==> config.mk <==
export PLATFORM = ihp-sg13g2
export DESIGN_NAME = adder_rr_sched
export DESIGN_NICKNAME = d
export VERILOG_FILES = /design/src/rtl/adder_pkg.sv /design/src/rtl/adder_rr_pick.sv /design/src/rtl/adder_rr_sched.sv
export SDC_FILE = /design/constraint.sdc
export NUM_CORES = 1
export LEC_CHECK = 0
export ABC_AREA = 1
export BUFFER_PORTS_ARGS = -buffer_cell sg13g2_buf_1
export CAP_MARGIN = 0
export CORE_MARGIN = 24
export CORE_UTILIZATION = 54
export CTS_CLUSTER_SIZE = 8
export DETAILED_ROUTE_END_ITERATION = 8
export MAX_ROUTING_LAYER = Metal4
export PLACE_DENSITY = 0.79
export REMOVE_ABC_BUFFERS = 1
export SETUP_SLACK_MARGIN = 0.3
export SLEW_MARGIN = 20
export SYNTH_ARGS = -nofsm -noshare
export SYNTH_HDL_FRONTEND = slang
export SYNTH_SLANG_ARGS = --single-unit
==> constraint.sdc <==
create_clock -name clk -period 1.6 [get_ports clk]
set_clock_uncertainty 0.1 [all_clocks]
set_input_delay 0.4 -clock clk [delete_from_list [all_inputs] [get_ports clk]]
set_output_delay 0.4 -clock clk [all_outputs]
set_load 0.02 [all_outputs]
==> src/rtl/adder_pkg.sv <==
// rtl/adder_pkg.sv - shared types, defaults and round-robin search helper for adder_rr_sched
package adder_pkg;

  localparam int DEF_NREQ = 4;
  localparam int DEF_W    = 2;
  localparam int MAX_NREQ = 8;
  localparam int MAX_IDW  = 3;

  typedef enum logic [1:0] {IDLE, EXEC, RESP} sched_state_t;

  typedef struct packed {
    logic               found;
    logic [MAX_IDW-1:0] idx;
  } pick_t;

  // First set bit of req at or above ptr, wrapping modulo nreq.
  function automatic pick_t rr_pick(input logic [MAX_NREQ-1:0] req,
                                    input logic [MAX_IDW-1:0]  ptr,
                                    input int                  nreq);
    pick_t r;
    int    j;
    r = '0;
    for (int i = 0; i < MAX_NREQ; i++) begin
      j = (int'(ptr) + i) % nreq;
      if (!r.found && i < nreq && req[j]) begin
        r.found = 1'b1;
        r.idx   = MAX_IDW'(j);
      end
    end
    return r;
  endfunction

endpackage

==> src/rtl/adder_rr_pick.sv <==
// rtl/adder_rr_pick.sv - combinational round-robin priority encoder (req, ptr -> idx, any)
module adder_rr_pick
  import adder_pkg::*;
#(
  parameter int NREQ = DEF_NREQ,
  parameter int IDW  = $clog2(NREQ)
) (
  input  logic [NREQ-1:0] req_i,
  input  logic [IDW-1:0]  ptr_i,
  output logic [IDW-1:0]  idx_o,
  output logic            any_o
);

  pick_t p;

  always_comb begin
    p     = rr_pick(MAX_NREQ'(req_i), MAX_IDW'(ptr_i), NREQ);
    idx_o = IDW'(p.idx);
    any_o = p.found;
  end

endmodule

==> src/rtl/adder_rr_sched.sv <==
// rtl/adder_rr_sched.sv - round-robin scheduler sharing one registered adder among NREQ requesters
// Optional per-requester grant counters with macro ADDER_RR_SCHED_STATS_EN.
module adder_rr_sched
  import adder_pkg::*;
#(
  parameter  int NREQ = DEF_NREQ,
  parameter  int W    = DEF_W,
  localparam int IDW  = $clog2(NREQ)
) (
  input  logic              clk,
  input  logic              reset,
  input  logic [NREQ-1:0]   req,
  input  logic [NREQ*W-1:0] op_a,
  input  logic [NREQ*W-1:0] op_b,
  output logic [NREQ-1:0]   ack,
  output logic              res_valid,
  input  logic              res_ready,
  output logic [W:0]        res_sum,
  output logic [IDW-1:0]    res_id,
`ifdef ADDER_RR_SCHED_STATS_EN
  input  logic              stats_clr,
  output logic [NREQ*8-1:0] grant_cnt,
`endif
  output logic              busy
);

  sched_state_t    state_q, state_d;
  logic [IDW-1:0]  ptr_q, ptr_d;
  logic [IDW-1:0]  g_q, g_d;
  logic [W-1:0]    a_q, a_d, b_q, b_d;
  logic [NREQ-1:0] ack_q, ack_d;
  logic            valid_q, valid_d;
  logic [W:0]      sum_q, sum_d;
  logic [IDW-1:0]  id_q, id_d;

  logic [IDW-1:0]  pick_idx;
  logic            pick_any;

  adder_rr_pick #(.NREQ(NREQ), .IDW(IDW)) u_pick (
    .req_i (req),
    .ptr_i (ptr_q),
    .idx_o (pick_idx),
    .any_o (pick_any)
  );

  always_comb begin
    state_d = state_q;
    ptr_d   = ptr_q;
    g_d     = g_q;
    a_d     = a_q;
    b_d     = b_q;
    ack_d   = '0;
    valid_d = valid_q;
    sum_d   = sum_q;
    id_d    = id_q;
    case (state_q)
      IDLE: begin
        if (pick_any) begin
          a_d     = op_a[pick_idx*W +: W];
          b_d     = op_b[pick_idx*W +: W];
          g_d     = pick_idx;
          ack_d   = NREQ'(1) << pick_idx;
          state_d = EXEC;
        end
      end
      EXEC: begin
        sum_d   = (W+1)'(a_q) + (W+1)'(b_q);
        id_d    = g_q;
        valid_d = 1'b1;
        state_d = RESP;
      end
      RESP: begin
        // Pointer only moves on handshake, so a stalled consumer never skips anyone.
        if (res_ready) begin
          valid_d = 1'b0;
          ptr_d   = g_q + IDW'(1);
          state_d = IDLE;
        end
      end
      default: state_d = IDLE;
    endcase
  end

  always_ff @(posedge clk or posedge reset) begin
    if (reset) begin
      state_q <= IDLE;
      ptr_q   <= '0;
      g_q     <= '0;
      a_q     <= '0;
      b_q     <= '0;
      ack_q   <= '0;
      valid_q <= 1'b0;
      sum_q   <= '0;
      id_q    <= '0;
    end else begin
      state_q <= state_d;
      ptr_q   <= ptr_d;
      g_q     <= g_d;
      a_q     <= a_d;
      b_q     <= b_d;
      ack_q   <= ack_d;
      valid_q <= valid_d;
      sum_q   <= sum_d;
      id_q    <= id_d;
    end
  end

  assign ack       = ack_q;
  assign res_valid = valid_q;
  assign res_sum   = sum_q;
  assign res_id    = id_q;
  assign busy      = (state_q != IDLE);

`ifdef ADDER_RR_SCHED_STATS_EN
  logic [7:0] cnt_q [NREQ];

  always_ff @(posedge clk or posedge reset) begin
    if (reset) begin
      for (int i = 0; i < NREQ; i++) cnt_q[i] <= '0;
    end else if (stats_clr) begin
      for (int i = 0; i < NREQ; i++) cnt_q[i] <= '0;
    end else begin
      for (int i = 0; i < NREQ; i++) begin
        if (ack_q[i] && cnt_q[i] != 8'hFF) cnt_q[i] <= cnt_q[i] + 8'd1;
      end
    end
  end

  always_comb begin
    grant_cnt = '0;
    for (int i = 0; i < NREQ; i++) grant_cnt[i*8 +: 8] = cnt_q[i];
  end
`endif

endmodule

==> ihp-sg13g2_excerpts/config.mk <==
# From ihp-sg13g2/config.mk (excerpt)
# A value set with ?= is a default, which the design's own settings replace.
export DONT_USE_CELLS += \
sg13g2_lgcp_1 \
sg13g2_sighold \
sg13g2_slgcp_1 \
sg13g2_dfrbp_2
export IO_PLACER_V ?= Metal2
export IO_PLACER_H ?= Metal3
export MIN_ROUTING_LAYER    ?= Metal2
export MAX_ROUTING_LAYER    ?= Metal5
==> ihp-sg13g2_excerpts/tech.lef <==
# From ihp-sg13g2/lef/sg13g2_tech.lef (excerpt)
LAYER Metal2
  TYPE ROUTING ;
  DIRECTION VERTICAL ;
  PITCH 0.48 ;
  WIDTH 0.20 ;
END Metal2
LAYER Metal3
  TYPE ROUTING ;
  DIRECTION HORIZONTAL ;
  PITCH 0.42 ;
  WIDTH 0.20 ;
END Metal3
LAYER Metal4
  TYPE ROUTING ;
  DIRECTION VERTICAL ;
  PITCH 0.48 ;
  WIDTH 0.20 ;
END Metal4
LAYER Metal5
  TYPE ROUTING ;
  DIRECTION HORIZONTAL ;
  PITCH 0.42 ;
  WIDTH 0.20 ;
END Metal5
# From ihp-sg13g2/lef/sg13g2_stdcell.lef (excerpt)
SITE CoreSite
  CLASS CORE ;
  SIZE 0.48 BY 3.78 ;
END CoreSite
==> ihp-sg13g2_excerpts/setRC.tcl <==
# From ihp-sg13g2/setRC.tcl (excerpt)
# Resistance in kohm and capacitance in pF, per um of wire. Final timing uses extracted values instead.
set_layer_rc -layer Metal2 -resistance 2.53519E-03 -capacitance 1.69121E-04
set_layer_rc -layer Metal3 -resistance 1.54329E-03 -capacitance 1.82832E-04
set_layer_rc -layer Metal4 -resistance 6.31424E-04 -capacitance 1.66454E-04
set_layer_rc -layer Metal5 -resistance 6.84051E-04 -capacitance 8.57431E-05
set_wire_rc -signal -resistance 2.07259E-03 -capacitance 1.73072E-04
set_wire_rc -clock -resistance 2.48603E-03 -capacitance 1.44812E-04
==> ihp-sg13g2_excerpts/cells.lib <==
/* Excerpt of the cell library that the flow read, with its values unchanged. It holds, for a
   selection of cell families, the type with the most instances after synthesis (run 1). It also
   covers part of the worst setup path after synthesis (run 1). Delay tables are given for some arcs
   of that path, cut to the rows and columns near its slews and loads. Everything else is left out.
   */
/* ihp-sg13g2/lib/sg13g2_stdcell_typ_1p20V_25C.lib */
library (sg13g2_stdcell_typ_1p20V_25C) {
  delay_model : table_lookup;
  capacitive_load_unit (1,pf);
  leakage_power_unit : "1pW";
  time_unit : "1ns";
  voltage_unit : "1V";
  input_threshold_pct_fall : 50;
  input_threshold_pct_rise : 50;
  nom_temperature : 25;
  nom_voltage : 1.2;
  output_threshold_pct_fall : 50;
  output_threshold_pct_rise : 50;
  slew_lower_threshold_pct_fall : 20;
  slew_lower_threshold_pct_rise : 20;
  slew_upper_threshold_pct_fall : 80;
  slew_upper_threshold_pct_rise : 80;
  operating_conditions (sg13g2_stdcell_typ_1p20V_25C) {
    process : 1;
    temperature : 25;
    voltage : 1.2;
  }
  lu_table_template (TIMING_DELAY_7x7ds1) {
    variable_1 : input_net_transition;
    variable_2 : total_output_net_capacitance;
  }
  cell (sg13g2_a21oi_1) {
    area : 9.072;
    cell_leakage_power : 114.477;
    pin (Y) {
      direction : "output";
      function : "!((A1*A2)+B1)";
    }
    pin (A1) {
      direction : "input";
      capacitance : 0.00301392;
    }
    pin (A2) {
      direction : "input";
      capacitance : 0.00304949;
    }
    pin (B1) {
      direction : "input";
      capacitance : 0.00287829;
    }
  }
  cell (sg13g2_buf_8) {
    area : 23.5872;
    pin (X) {
      direction : "output";
      function : "A";
      timing () {
        related_pin : "A";
        timing_sense : positive_unate;
        timing_type : combinational;
        cell_fall (TIMING_DELAY_7x7ds1) {
          index_1 ("0.0186, 0.0966, 0.174");
          index_2 ("0.001, 0.1872");
          values ( \
            "0.0630408, 0.128584", \
            "0.100198, 0.166951", \
            "0.124937, 0.193854" \
          );
        }
      }
    }
    pin (A) {
      direction : "input";
      capacitance : 0.00856578;
    }
  }
  cell (sg13g2_dfrbpq_1) {
    area : 48.9888;
    cell_leakage_power : 510.516;
    pin (Q) {
      direction : "output";
      function : "IQ";
    }
    pin (CLK) {
      direction : "input";
      capacitance : 0.00276968;
    }
    pin (D) {
      direction : "input";
      capacitance : 0.00141962;
    }
    pin (RESET_B) {
      direction : "input";
      capacitance : 0.00508666;
    }
    ff (IQ,IQN) {
      clear : "RESET_B'";
      clocked_on : "CLK";
      next_state : "D";
    }
  }
  cell (sg13g2_inv_1) {
    area : 5.4432;
    cell_leakage_power : 63.0032;
    pin (Y) {
      direction : "output";
      function : "!(A)";
      timing () {
        related_pin : "A";
        timing_sense : negative_unate;
        timing_type : combinational;
        cell_rise (TIMING_DELAY_7x7ds1) {
          index_1 ("0.0186, 0.0966");
          index_2 ("0.001, 0.0234, 0.039");
          values ( \
            "0.0205647, 0.0848969, 0.128137", \
            "0.0398334, 0.127379, 0.172342" \
          );
        }
      }
    }
    pin (A) {
      direction : "input";
      capacitance : 0.00286745;
    }
  }
  cell (sg13g2_nand2_1) {
    area : 7.2576;
    cell_leakage_power : 81.2456;
    pin (Y) {
      direction : "output";
      function : "!(A*B)";
      timing () {
        related_pin : "B";
        timing_sense : negative_unate;
        timing_type : combinational;
        cell_fall (TIMING_DELAY_7x7ds1) {
          index_1 ("0.0186, 0.0966, 0.174");
          index_2 ("0.001, 0.0234, 0.039");
          values ( \
            "0.0350609, 0.128175, 0.191859", \
            "0.0596944, 0.16506, 0.229528", \
            "0.0739712, 0.196359, 0.264002" \
          );
        }
      }
    }
    pin (A) {
      direction : "input";
      capacitance : 0.00288593;
    }
    pin (B) {
      direction : "input";
      capacitance : 0.00297812;
    }
  }
  cell (sg13g2_nand3_1) {
    area : 9.072;
    pin (Y) {
      direction : "output";
      function : "!(A*B*C)";
      timing () {
        related_pin : "A";
        timing_sense : negative_unate;
        timing_type : combinational;
        cell_rise (TIMING_DELAY_7x7ds1) {
          index_1 ("0.0186, 0.0966, 0.174");
          index_2 ("0.001, 0.0234, 0.039");
          values ( \
            "0.0256186, 0.0893872, 0.132626", \
            "0.0492942, 0.132368, 0.176997", \
            "0.0610425, 0.166523, 0.216295" \
          );
        }
      }
      timing () {
        related_pin : "C";
        timing_sense : negative_unate;
        timing_type : combinational;
        cell_fall (TIMING_DELAY_7x7ds1) {
          index_1 ("0.0186, 0.0966");
          index_2 ("0.001, 0.0234");
          values ( \
            "0.0571511, 0.192513", \
            "0.0828929, 0.223763" \
          );
        }
      }
    }
    pin (A) {
      direction : "input";
      capacitance : 0.00287977;
    }
    pin (B) {
      direction : "input";
      capacitance : 0.00300949;
    }
    pin (C) {
      direction : "input";
      capacitance : 0.00297917;
    }
  }
  cell (sg13g2_nor2_1) {
    area : 7.2576;
    cell_leakage_power : 82.9235;
    pin (Y) {
      direction : "output";
      function : "!(A+B)";
      timing () {
        related_pin : "B";
        timing_sense : negative_unate;
        timing_type : combinational;
        cell_fall (TIMING_DELAY_7x7ds1) {
          index_1 ("0.0186, 0.0966");
          index_2 ("0.001, 0.0234");
          values ( \
            "0.0219387, 0.0737406", \
            "0.0431965, 0.119781" \
          );
        }
      }
    }
    pin (A) {
      direction : "input";
      capacitance : 0.00304068;
    }
    pin (B) {
      direction : "input";
      capacitance : 0.00291906;
    }
  }
}
; ---- The excerpt's cells in the synthesized netlist (run 1)
[synth_cells_by_type]
columns = lib_cell, count, total_area_um2
row1 = nand2_1, 40, 290.3
row2 = nor2_1, 21, 152.4
row3 = dfrbpq_1, 20, 979.8
row4 = inv_1, 16, 87.1
row5 = nand3_1, 13, 117.9
row6 = a21oi_1, 9, 81.6
row7 = buf_8, 2, 47.2
row8 = other types (17), 47, 569.7
row9 = all cells, 168, 2326.0

; ---- Slew, load and delay along the worst setup path after synthesis (run 1)
; OpenSTA, ideal clock, no wires.
[synth_path_start]
path_type = in2reg
port_arrival_ns = 0.4000
[synth_path_arcs]
columns = lib_cell, pins, edges, in_slew_ns, load_cap_pF, arc_delay_ns
row1 = inv_1, A to Y, rise to fall, 0.0000, 0.0057, 0.0248
row2 = nand2_1, A to Y, fall to rise, 0.0205, 0.0031, 0.0293
row3 = nand2_1, B to Y, rise to fall, 0.0274, 0.0057, 0.0577
row4 = nor2_1, B to Y, fall to rise, 0.0460, 0.0088, 0.0909
row5 = nor2_2, B to Y, rise to fall, 0.0938, 0.0083, 0.0536
row6 = nand2_1, A to Y, fall to rise, 0.0406, 0.0058, 0.0435
row7 = nor2_2, A to Y, rise to fall, 0.0379, 0.0056, 0.0363
row8 = inv_1, A to Y, fall to rise, 0.0236, 0.0060, 0.0364
row9 = nand2_2, B to Y, rise to fall, 0.0331, 0.0279, 0.0979
row10 = buf_8, A to X, fall to fall, 0.0958, 0.0337, 0.1116
row11 = nand3_1, A to Y, fall to rise, 0.0306, 0.0031, 0.0355
row12 = nand3_1, C to Y, rise to fall, 0.0353, 0.0028, 0.0739
row13 = nor2b_1, A to Y, fall to rise, 0.0502, 0.0030, 0.0569
row14 = nor2_1, B to Y, rise to fall, 0.0499, 0.0014, 0.0316
[synth_capture]
t_arrival_ns = 1.1798
required_time_ns = 1.3808
path_slack_ns = 0.2010

==> results of run 1 <==
placed cells by master (no fill, tap or decap), drive strengths merged:
cell type,count
buf,88
nand2,45
nor2,28
dfrbpq,20
inv,17
nand3,13
a21oi,10
nor3,8
nor2b,6
o21ai,5
xor2,4
nand2b,4
xnor2,1
mux2,1
a22oi,1
nand4,1
critical path: stages, from the launching register on:
cell      delay, ns
dfrbpq_2       0.23
buf_8          0.10
xor2_1         0.17
nand2_2        0.09
nand2_2        0.08
nand2_2        0.06
nand3_1        0.07
nand2_2        0.12
buf_1          0.09
buf_1          0.07
buf_1          0.07
buf_2          0.09
nor3_2         0.08
routing by layer:
metal / global-route usage (%) / vias up
Metal5: - / -
Metal4: 0 / 0
Metal3: 9.11 / 51
Metal2: 14.7 / 627
Metal1: - / 721
logic make-up after synthesis:
| logic type | Yosys count | synth area share, % |
|---|---|---|
| xor+xnor | 5 | 3.12 |
| buf+inv | 21 | 8.81 |
| simple gates | 105 | 38.6 |
| compound gates | 16 | 6.55 |
| flops | 20 | 42.1 |
| mux | 1 | 0.780 |
state kept, by name, indices dropped and copies added, names as in the netlist:
signal	cells
state_q	2
a_q	2
b_q	2
ack	4
res_id	2
res_sum	3
g_q	2
res_valid	1
ptr_q	2
through the flow:
stage	cell area (um2)	hold slack (ns)	cells	setup TNS, ns	utilization [%]
finish	3090	0.208	252	0	78.2
global route	3090	0.232	252	-0.304	78.2
CTS	2940	0.208	241	0	74.5
detailed placement	2580	0.191	212	-0.183	65.3
global placement	2580	0.178	212	-0.0233	65.3
floorplan	2220	0.198	164	0	-
worst min path at each step:
stage                             to  slack (ns)  cells past startpoint
final                     res_sum[2]        0.21                      2
after global routing      res_sum[2]        0.23                      2
after CTS                 res_sum[2]        0.21                      2
after detailed placement  res_sum[2]        0.19                      2
after global placement    res_sum[0]        0.18                      2
after floorplan               a_q[0]        0.20                      2
what timing repair did:
action	CTS	global route
gates cloned	0	0
pin swaps	24	17
setup buffers	24	11
endpoints found under the setup margin	10	11
gates resized for setup	32	14
layout make-up:
cell class | count | area [um2] | share of cell area, %
Multi-Input combinational cell | 127 | 1250 | 40.4
Inverter | 17 | 103 | 3.35
Timing Repair Buffer | 83 | 708 | 22.9
Sequential cell | 20 | 983 | 31.9
Clock buffer | 5 | 45.4 | 1.47
==> flow_metrics.env, run 1 <==
export IMPL_drt_initial_drc_count=136
export IMPL_synth_commonest_cells="nand2_1, nor2_1, dfrbpq_1"
export IMPL_worst_pin_slew_ns=0.267
export IMPL_reg2regPathDepth=12
export IMPL_taps=0
export IMPL_ctsHoldBuffers=0
export IMPL_maxSlewHeadroom_pct=89.4
export IMPL_worstHoldStart="res_sum[2]"
export IMPL_io_buffers=33
export IMPL_die_w_um=114
export IMPL_area_growth_pct=32.7
export IMPL_row_count=16
export IMPL_yosys_top_cells_area="dfrbpq_1, nand2_1, nor2_1, nand3_1, inv_1"
export IMPL_routed_top_layer="Metal4"
export IMPL_yosys_area_top_type="dfrbpq_1"
export IMPL_r2r_start="ptr_q[0]"
export IMPL_avgRoutedWirePerCell_um=22.6
export IMPL_n_fill_cell=155
export IMPL_ys_seq_elements=20
export IMPL_synth_top_area_share_pct=42.1
export IMPL_grt_pass1_wl_um=8290
export IMPL_via_per_inst=5.55
export IMPL_final_hold_viol_count=0
export IMPL_slew_violations=0
export IMPL_final_nets=277
export IMPL_first_pass_iters=4
export IMPL_vias=1399
export IMPL_max_freq_mhz=643
export IMPL_start_kind="flop"
export IMPL_period_share_pct=97.2
export IMPL_rsz0062_at_grt="true"
export IMPL_cts_tree="built"
export IMPL_ys_types=24
export IMPL_synthFlopType="dfrbpq_1"
export IMPL_yosysWarnings=1
export IMPL_post_route_min_period_ns=1.56
export IMPL_clockRootBuffer="buf_2"
export IMPL_start_util_pct=58.9
export IMPL_antennaDiodeCount=0
export IMPL_syn_inst=168
export IMPL_worstSkewPairLatency_ns=0.18
export IMPL_yosysMostFrequentCell="nand2_1"
export IMPL_cts_buffers=5
export IMPL_hp_class="flop to flop"
export IMPL_rr_endpoint="ack[3]"
export IMPL_wl_um=5700
export IMPL_floorplan_io_pins=34
export IMPL_status="completed"
export IMPL_crit_type="flop to flop"
export IMPL_core_area_um2=3950
export IMPL_cp_required_ns=1.56
export IMPL_cts_clk_slew_worst_paths_ns=0.06
export IMPL_wl_metal2_um=2950
export IMPL_timing_critical_path_from="ptr_q[0]"
export IMPL_cts_sinks=20
export IMPL_layout_setup_ws_ns=0.0446
export IMPL_grt_use_total_pct=8.04
export IMPL_grt_remaining_overflow=0
export IMPL_gp_congestion=0.714
export IMPL_ys_seq_area_share_pct=42.1
export IMPL_crit_arrival_ns=1.51
export IMPL_crit_end="ack[3]"
export IMPL_grt_max_degree=9
export IMPL_antenna_found_initial=0
export IMPL_drc=0
export IMPL_cap_violations=0
export IMPL_wl_metal4_um=303
export IMPL_cts_buffer_depth=2
export IMPL_drv_fanout=0
export IMPL_hpwl_um=3680
export IMPL_die_h_um=114
export IMPL_r2r_setup_slack_ns=0.04
export IMPL_crit_path_max_fanout=7
export IMPL_route_metal3_wl_um=2440
export IMPL_place_ws_ns=-0.0753
export IMPL_grt_pass1_vias=1369
export IMPL_antenna_left=0
export IMPL_setup_viol=0
export IMPL_htree_levels=2
export IMPL_drive_above_1_share_pct=27.4
export IMPL_synth_avg_cell_area_um2=13.8
export IMPL_die_area_um2=12900
export IMPL_syn_area_um2=2330
export IMPL_end_kind="flop"
Power of run 1 is left out: the tool's default activity adds up to more than one toggle a clock period on the data nets, which glitch-free logic cannot reach.
==> run 2: changes to the inputs <==
--- a/config.mk
+++ b/config.mk
@@ -19,4 +19,5 @@
 export SLEW_MARGIN = 20
 export SYNTH_ARGS = -nofsm -noshare
 export SYNTH_HDL_FRONTEND = slang
+export SYNTH_HIERARCHICAL = 1
 export SYNTH_SLANG_ARGS = --single-unit
==> run 2 against run 1 <==
Register-to-register slack gained 0.09 ns. Synthesized area shrank 1.4%. Die area shrank 0.81%. Critical path type is now primary input to flop. Clock-buffer cell count is the same. Highest routed layer unchanged. First-iteration DRC count shrank 38%. Critical endpoint is now a_q[1]. Hold slack lost 0.0077 ns. Synthesized cell count is the same.
==> flow_metrics.env, run 2 <==
export IMPL_status="completed"
export IMPL_antenna_found_initial=0
export IMPL_syn_area_um2=2290
export IMPL_first_pass_iters=4
export IMPL_yosys_area_top_type="dfrbpq_1"
export IMPL_row_count=16
export IMPL_ctsHoldBuffers=0
export IMPL_ys_seq_area_share_pct=42.7
export IMPL_ys_types=24
export IMPL_final_hold_viol_count=0
export IMPL_antennaDiodeCount=0
export IMPL_maxSlewHeadroom_pct=90.8
export IMPL_yosysMostFrequentCell="nand2_1"
export IMPL_drv_fanout=0
export IMPL_critPathBufInv=4
export IMPL_crit_arrival_ns=1.45
export IMPL_r2r_setup_slack_ns=0.14
export IMPL_cpMostUsedCell="nand3_1"
export IMPL_crit_type="primary input to flop"
export IMPL_drive_above_1_share_pct=15.3
export IMPL_whs_path_depth=2
export IMPL_r2r_start="ptr_q[0]"
export IMPL_setup_viol=0
export IMPL_yosys_area_share_simple_pct=40.0
export IMPL_drt_initial_drc_count=85
export IMPL_avgRoutedWirePerCell_um=21.4
export IMPL_hp_class="flop to flop"
export IMPL_wl_um=4910
export IMPL_place_area_um2=2570
export IMPL_cts_buffers=5
export IMPL_htree_levels=2
export IMPL_utilization_pct=70.9
export IMPL_synth_commonest_cells="nand2_1, dfrbpq_1, nand3_1"
export IMPL_crit_path_max_fanout=8
export IMPL_grt_pass1_vias=1297
export IMPL_cp_top_family="simple AND/OR/NAND/NOR gates"
export IMPL_grt_use_total_pct=7.70
export IMPL_slowest_delay_ns=0.12
export IMPL_hpwl_um=3960
export IMPL_cts_buffer_depth=2
export IMPL_final_area_um2=2780
export IMPL_floorplan_io_pins=34
export IMPL_io_buffers=33
export IMPL_synth_xor_area_share_pct=3.16
export IMPL_final_common_cell="buf_1"
export IMPL_cp_required_ns=1.59
export IMPL_end_kind="flop"
export IMPL_path_depth=14
export IMPL_layout_common_cells="buf_1, nand2_1, nand3_1, dfrbpq_1, nor2_1"
export IMPL_timing_critical_path_from="req[0]"
export IMPL_rr_endpoint="a_q[1]"
export IMPL_die_w_um=113
export IMPL_largest_reg_flops=4
export IMPL_cts_clk_slew_worst_paths_ns=0.06
export IMPL_cp_slowest_cell="nand3_1"
export IMPL_start_kind="primary input"
export IMPL_die_area_um2=12800
export IMPL_ys_seq_elements=20
export IMPL_grt_max_degree=9
export IMPL_start_util_pct=58.5
export IMPL_slew_violations=0
export IMPL_via_per_inst=5.66
export IMPL_period_share_pct=91.3
export IMPL_max_freq_mhz=684
export IMPL_cts_tree="built"
export IMPL_grt_pass1_wl_um=7800
export IMPL_gp_congestion=0.685
export IMPL_synth_avg_cell_area_um2=13.7
export IMPL_antenna_left=0
export IMPL_synth_top_area_share_pct=42.7
export IMPL_grt_remaining_overflow=0
export IMPL_core_area_um2=3920
export IMPL_synth_comb_area_leader="simple AND/OR/NAND/NOR gates"
export IMPL_crit_chain="buf_1, inv_1, nand2_1, nand2_2, nor2_1, nor2_2, nand3_1, nand3_1, buf_8, buf_8, nand3_1, nand3_1, nor2b_2, nor2b_1"
export IMPL_yosysWarnings=4
export IMPL_final_nets=254
export IMPL_cap_violations=0
export IMPL_reg2regPathDepth=12
export IMPL_post_route_min_period_ns=1.46
export IMPL_synth_compound_area_share_pct=3.64
export IMPL_synthFlopType="dfrbpq_1"
export IMPL_die_h_um=113
export IMPL_worst_pin_slew_ns=0.230
export IMPL_area_growth_pct=21.1
export IMPL_yosys_top_cells_area="dfrbpq_1, nand2_1, nand3_1, nor2_1, inv_1"
export IMPL_taps=0
export IMPL_n_fill_cell=218
export IMPL_clockRootBuffer="buf_2"
export IMPL_crit_end="a_q[1]"
export IMPL_drc=0
export IMPL_worstSkewPairLatency_ns=0.19
export IMPL_rsz0062_at_grt="true"
export IMPL_cts_sinks=20
export IMPL_vias=1297
export IMPL_synth_area_mux_share_pct=1.58
export IMPL_syn_inst=168
run 2: changes by cell type in the layout (fill, tap and decap cells not counted), sizes merged, moves of 2 or more:
cell	change
a21oi	-6
buf	-23
inv	+2
nand2	+7
nand3	+6
nor2	-6
nor3	-3
xnor2	+2
xor2	-2
run 2: what timing repair did:
item,in CTS,in global routing
pin swaps,7,7
setup buffers,7,7
endpoints found under the setup margin,10,10
resized for setup,11,3
endpoints found under the hold margin,0,0
run 2: metal layers:
metal | vias up | wire [um] | track usage, %
Metal1 | 663 | - | -
Metal2 | 582 | 2460 | 14.1
Metal3 | 52 | 2150 | 8.71
Metal4 | 0 | 295 | 0
Metal5 | - | 0 | -
run 2: metrics by stage:
step | setup TNS, ns | cells | hold WS [ns] | setup WS [ns]
global route | 0 | 229 | 0.216 | 0.0129
floorplan | 0 | 164 | 0.185 | 0.0531
finish | 0 | 229 | 0.200 | 0.139
detailed placement | -0.303 | 210 | 0.187 | -0.106
global placement | 0 | 210 | 0.175 | 0.0233
CTS | 0 | 222 | 0.203 | 0.153
run 2: layout make-up:
cell class,count,area [um2],area share [%]
Timing Repair Buffer,60,510,18.4
Sequential cell,20,982,35.3
Inverter,19,114,4.11
Clock buffer,5,45.4,1.63
Multi-Input combinational cell,125,1130,40.6
run 2: kinds of logic after synthesis:
| family | count (synthesis) |
|---|---|
| buffers and inverters | 23 |
| AOI/OAI and AO/OA | 9 |
| xor gates and xnor gates | 5 |
| and+or+nand+nor | 109 |
| muxes | 2 |
| DFF | 20 |
run 2: how the worst min path moves through the flow:
stage                           from          to  slack, ns
final                      res_valid   res_valid       0.20
after global routing       res_valid   res_valid       0.22
after CTS                  res_valid   res_valid       0.20
after detailed placement   res_valid   res_valid       0.19
after global placement    res_sum[0]  res_sum[0]       0.18
after floorplan               g_q[0]    ptr_q[0]       0.19
run 2: tightest hold or removal path: stages, from the launching register on:
cell      delay, ns
dfrbpq_1       0.18
inv_1          0.03
a21oi_1        0.05
Power of run 2 is left out for the same reason.
==> run 3: changes to the inputs <==
==> constraint.sdc (replaced) <==
create_clock -name clk -period 1.65 [get_ports clk]
set_clock_uncertainty 0.1 [all_clocks]
set_input_delay 0.4125 -clock clk [delete_from_list [all_inputs] [get_ports clk]]
set_output_delay 0.4125 -clock clk [all_outputs]
set_load 0.02 [all_outputs]
==> run 3 against run 2 <==
Critical path depth unchanged. Register-to-register slack about the same. Clock-buffer cell count unchanged.
==> flow_metrics.env, run 3 (synthesized netlist as in run 2, its figures left out) <==
export IMPL_status="completed"
export IMPL_grt_pass1_wl_um=8290
export IMPL_taps=0
export IMPL_via_per_inst=5.85
export IMPL_floorplan_io_pins=34
export IMPL_crit_type="flop to flop"
export IMPL_n_fill_cell=181
export IMPL_slew_violations=0
export IMPL_grt_remaining_overflow=0
export IMPL_die_h_um=113
export IMPL_antennaDiodeCount=0
export IMPL_period_share_pct=92.0
export IMPL_die_area_um2=12800
export IMPL_clockRootBuffer="buf_2"
export IMPL_avgRoutedWirePerCell_um=22.8
export IMPL_die_w_um=113
export IMPL_drc=0
export IMPL_hpwl_um=3880
export IMPL_end_kind="flop"
export IMPL_timing_critical_path_from="ptr_q[0]"
export IMPL_antenna_found_initial=0
export IMPL_cts_tree="built"
export IMPL_worstHoldStart="res_sum[0]"
export IMPL_antenna_left=0
export IMPL_drv_fanout=0
export IMPL_cts_sinks=20
export IMPL_post_route_min_period_ns=1.52
export IMPL_hp_class="flop to flop"
export IMPL_cap_violations=0
export IMPL_max_freq_mhz=659
export IMPL_io_buffers=33
export IMPL_start_util_pct=58.5
export IMPL_cts_buffers=5
export IMPL_final_hold_viol_count=0
export IMPL_crit_chain="buf_8, buf_1, nand2_1, nand2_2, nor2_2, nor2_2, nand3_1, nand3_1, buf_1, buf_1, buf_1, buf_1, buf_2, nor3_2"
export IMPL_area_growth_pct=23.8
export IMPL_worst_pin_slew_ns=0.215
export IMPL_final_common_cell="buf_1"
export IMPL_htree_levels=2
export IMPL_drt_initial_drc_count=110
export IMPL_cp_required_ns=1.61
export IMPL_maxSlewHeadroom_pct=91.4
export IMPL_rsz0062_at_grt="true"
export IMPL_utilization_pct=72.5
export IMPL_drive_above_1_share_pct=20.4
export IMPL_setup_viol=0
export IMPL_worstSkewPairLatency_ns=0.19
export IMPL_slowest_delay_ns=0.24
export IMPL_start_kind="flop"
export IMPL_grt_use_total_pct=8.18
export IMPL_cts_buffer_depth=2
export IMPL_vias=1345
export IMPL_largest_reg_flops=4
export IMPL_final_nets=255
export IMPL_grt_max_degree=9
export IMPL_r2r_start="ptr_q[0]"
export IMPL_row_count=16
export IMPL_core_area_um2=3920
export IMPL_cp_slowest_cell="dfrbpq_2"
export IMPL_cpMostUsedCell="buf_1"
export IMPL_multi_input_area_um2=1170
export IMPL_layout_common_cells="buf_1, nand2_1, nand3_1, dfrbpq_1"
export IMPL_layout_area_seq_um2=982
export IMPL_first_pass_iters=4
export IMPL_crit_arrival_ns=1.48
export IMPL_gp_congestion=0.691
export IMPL_crit_path_max_fanout=5
export IMPL_grt_pass1_vias=1359
export IMPL_wl_um=5240
export IMPL_cts_clk_slew_worst_paths_ns=0.06
run 3: timing repair:
item	CTS	global route
endpoints found under the hold margin	0	0
setup endpoints to repair	9	10
pin swaps	7	13
hold buffers	0	0
resized for setup	21	8
setup buffers	11	5
run 3: layout make-up:
type                       count  share of cell area (%)
clock buffer                   5                    1.60
inverter                      19                    4.03
timing repair buffer          61                    18.7
sequential                    20                    34.6
multi-input combinational    125                    41.1
run 3: metal layers:
layer,global-route usage [%],wire length (um)
Metal5,-,0
Metal4,0.491,312
Metal3,8.97,2280
Metal2,14.8,2650
run 3: path summary, 6_finish.rpt:
path                         endpoint  slack [ns]  cells after the start
setup / recovery               ack[1]        0.13                     14
hold / removal             res_sum[0]        0.20                      2
setup reg to reg               ack[1]        0.13                     14
hold reg to reg            res_sum[0]        0.20                      2
max in group asynchronous  state_q[1]        0.74                      3
min in group asynchronous  res_sum[0]        0.43                      2
run 3: metrics by stage:
| step | std cells | instance area (um2) | setup TNS (ns) | hold slack (ns) | setup WS (ns) |
|---|---|---|---|---|---|
| CTS | 225 | 2760 | 0 | 0.198 | 0.230 |
| global route | 230 | 2840 | 0 | 0.215 | 0.0540 |
| finish | 230 | 2840 | 0 | 0.195 | 0.132 |
| detailed placement | 209 | 2540 | -0.0548 | 0.181 | -0.0261 |
| floorplan | 164 | 2200 | 0 | 0.185 | 0.0906 |
| global placement | 209 | 2540 | 0 | 0.176 | 0.0520 |
run 3: critical path: cells and delay by family (launching register included):
kind / cells / cell delay (ns)
buf+inv: 7 / 0.55
simple gates: 7 / 0.50
flops: 1 / 0.24
Power of run 3 is left out for the same reason.
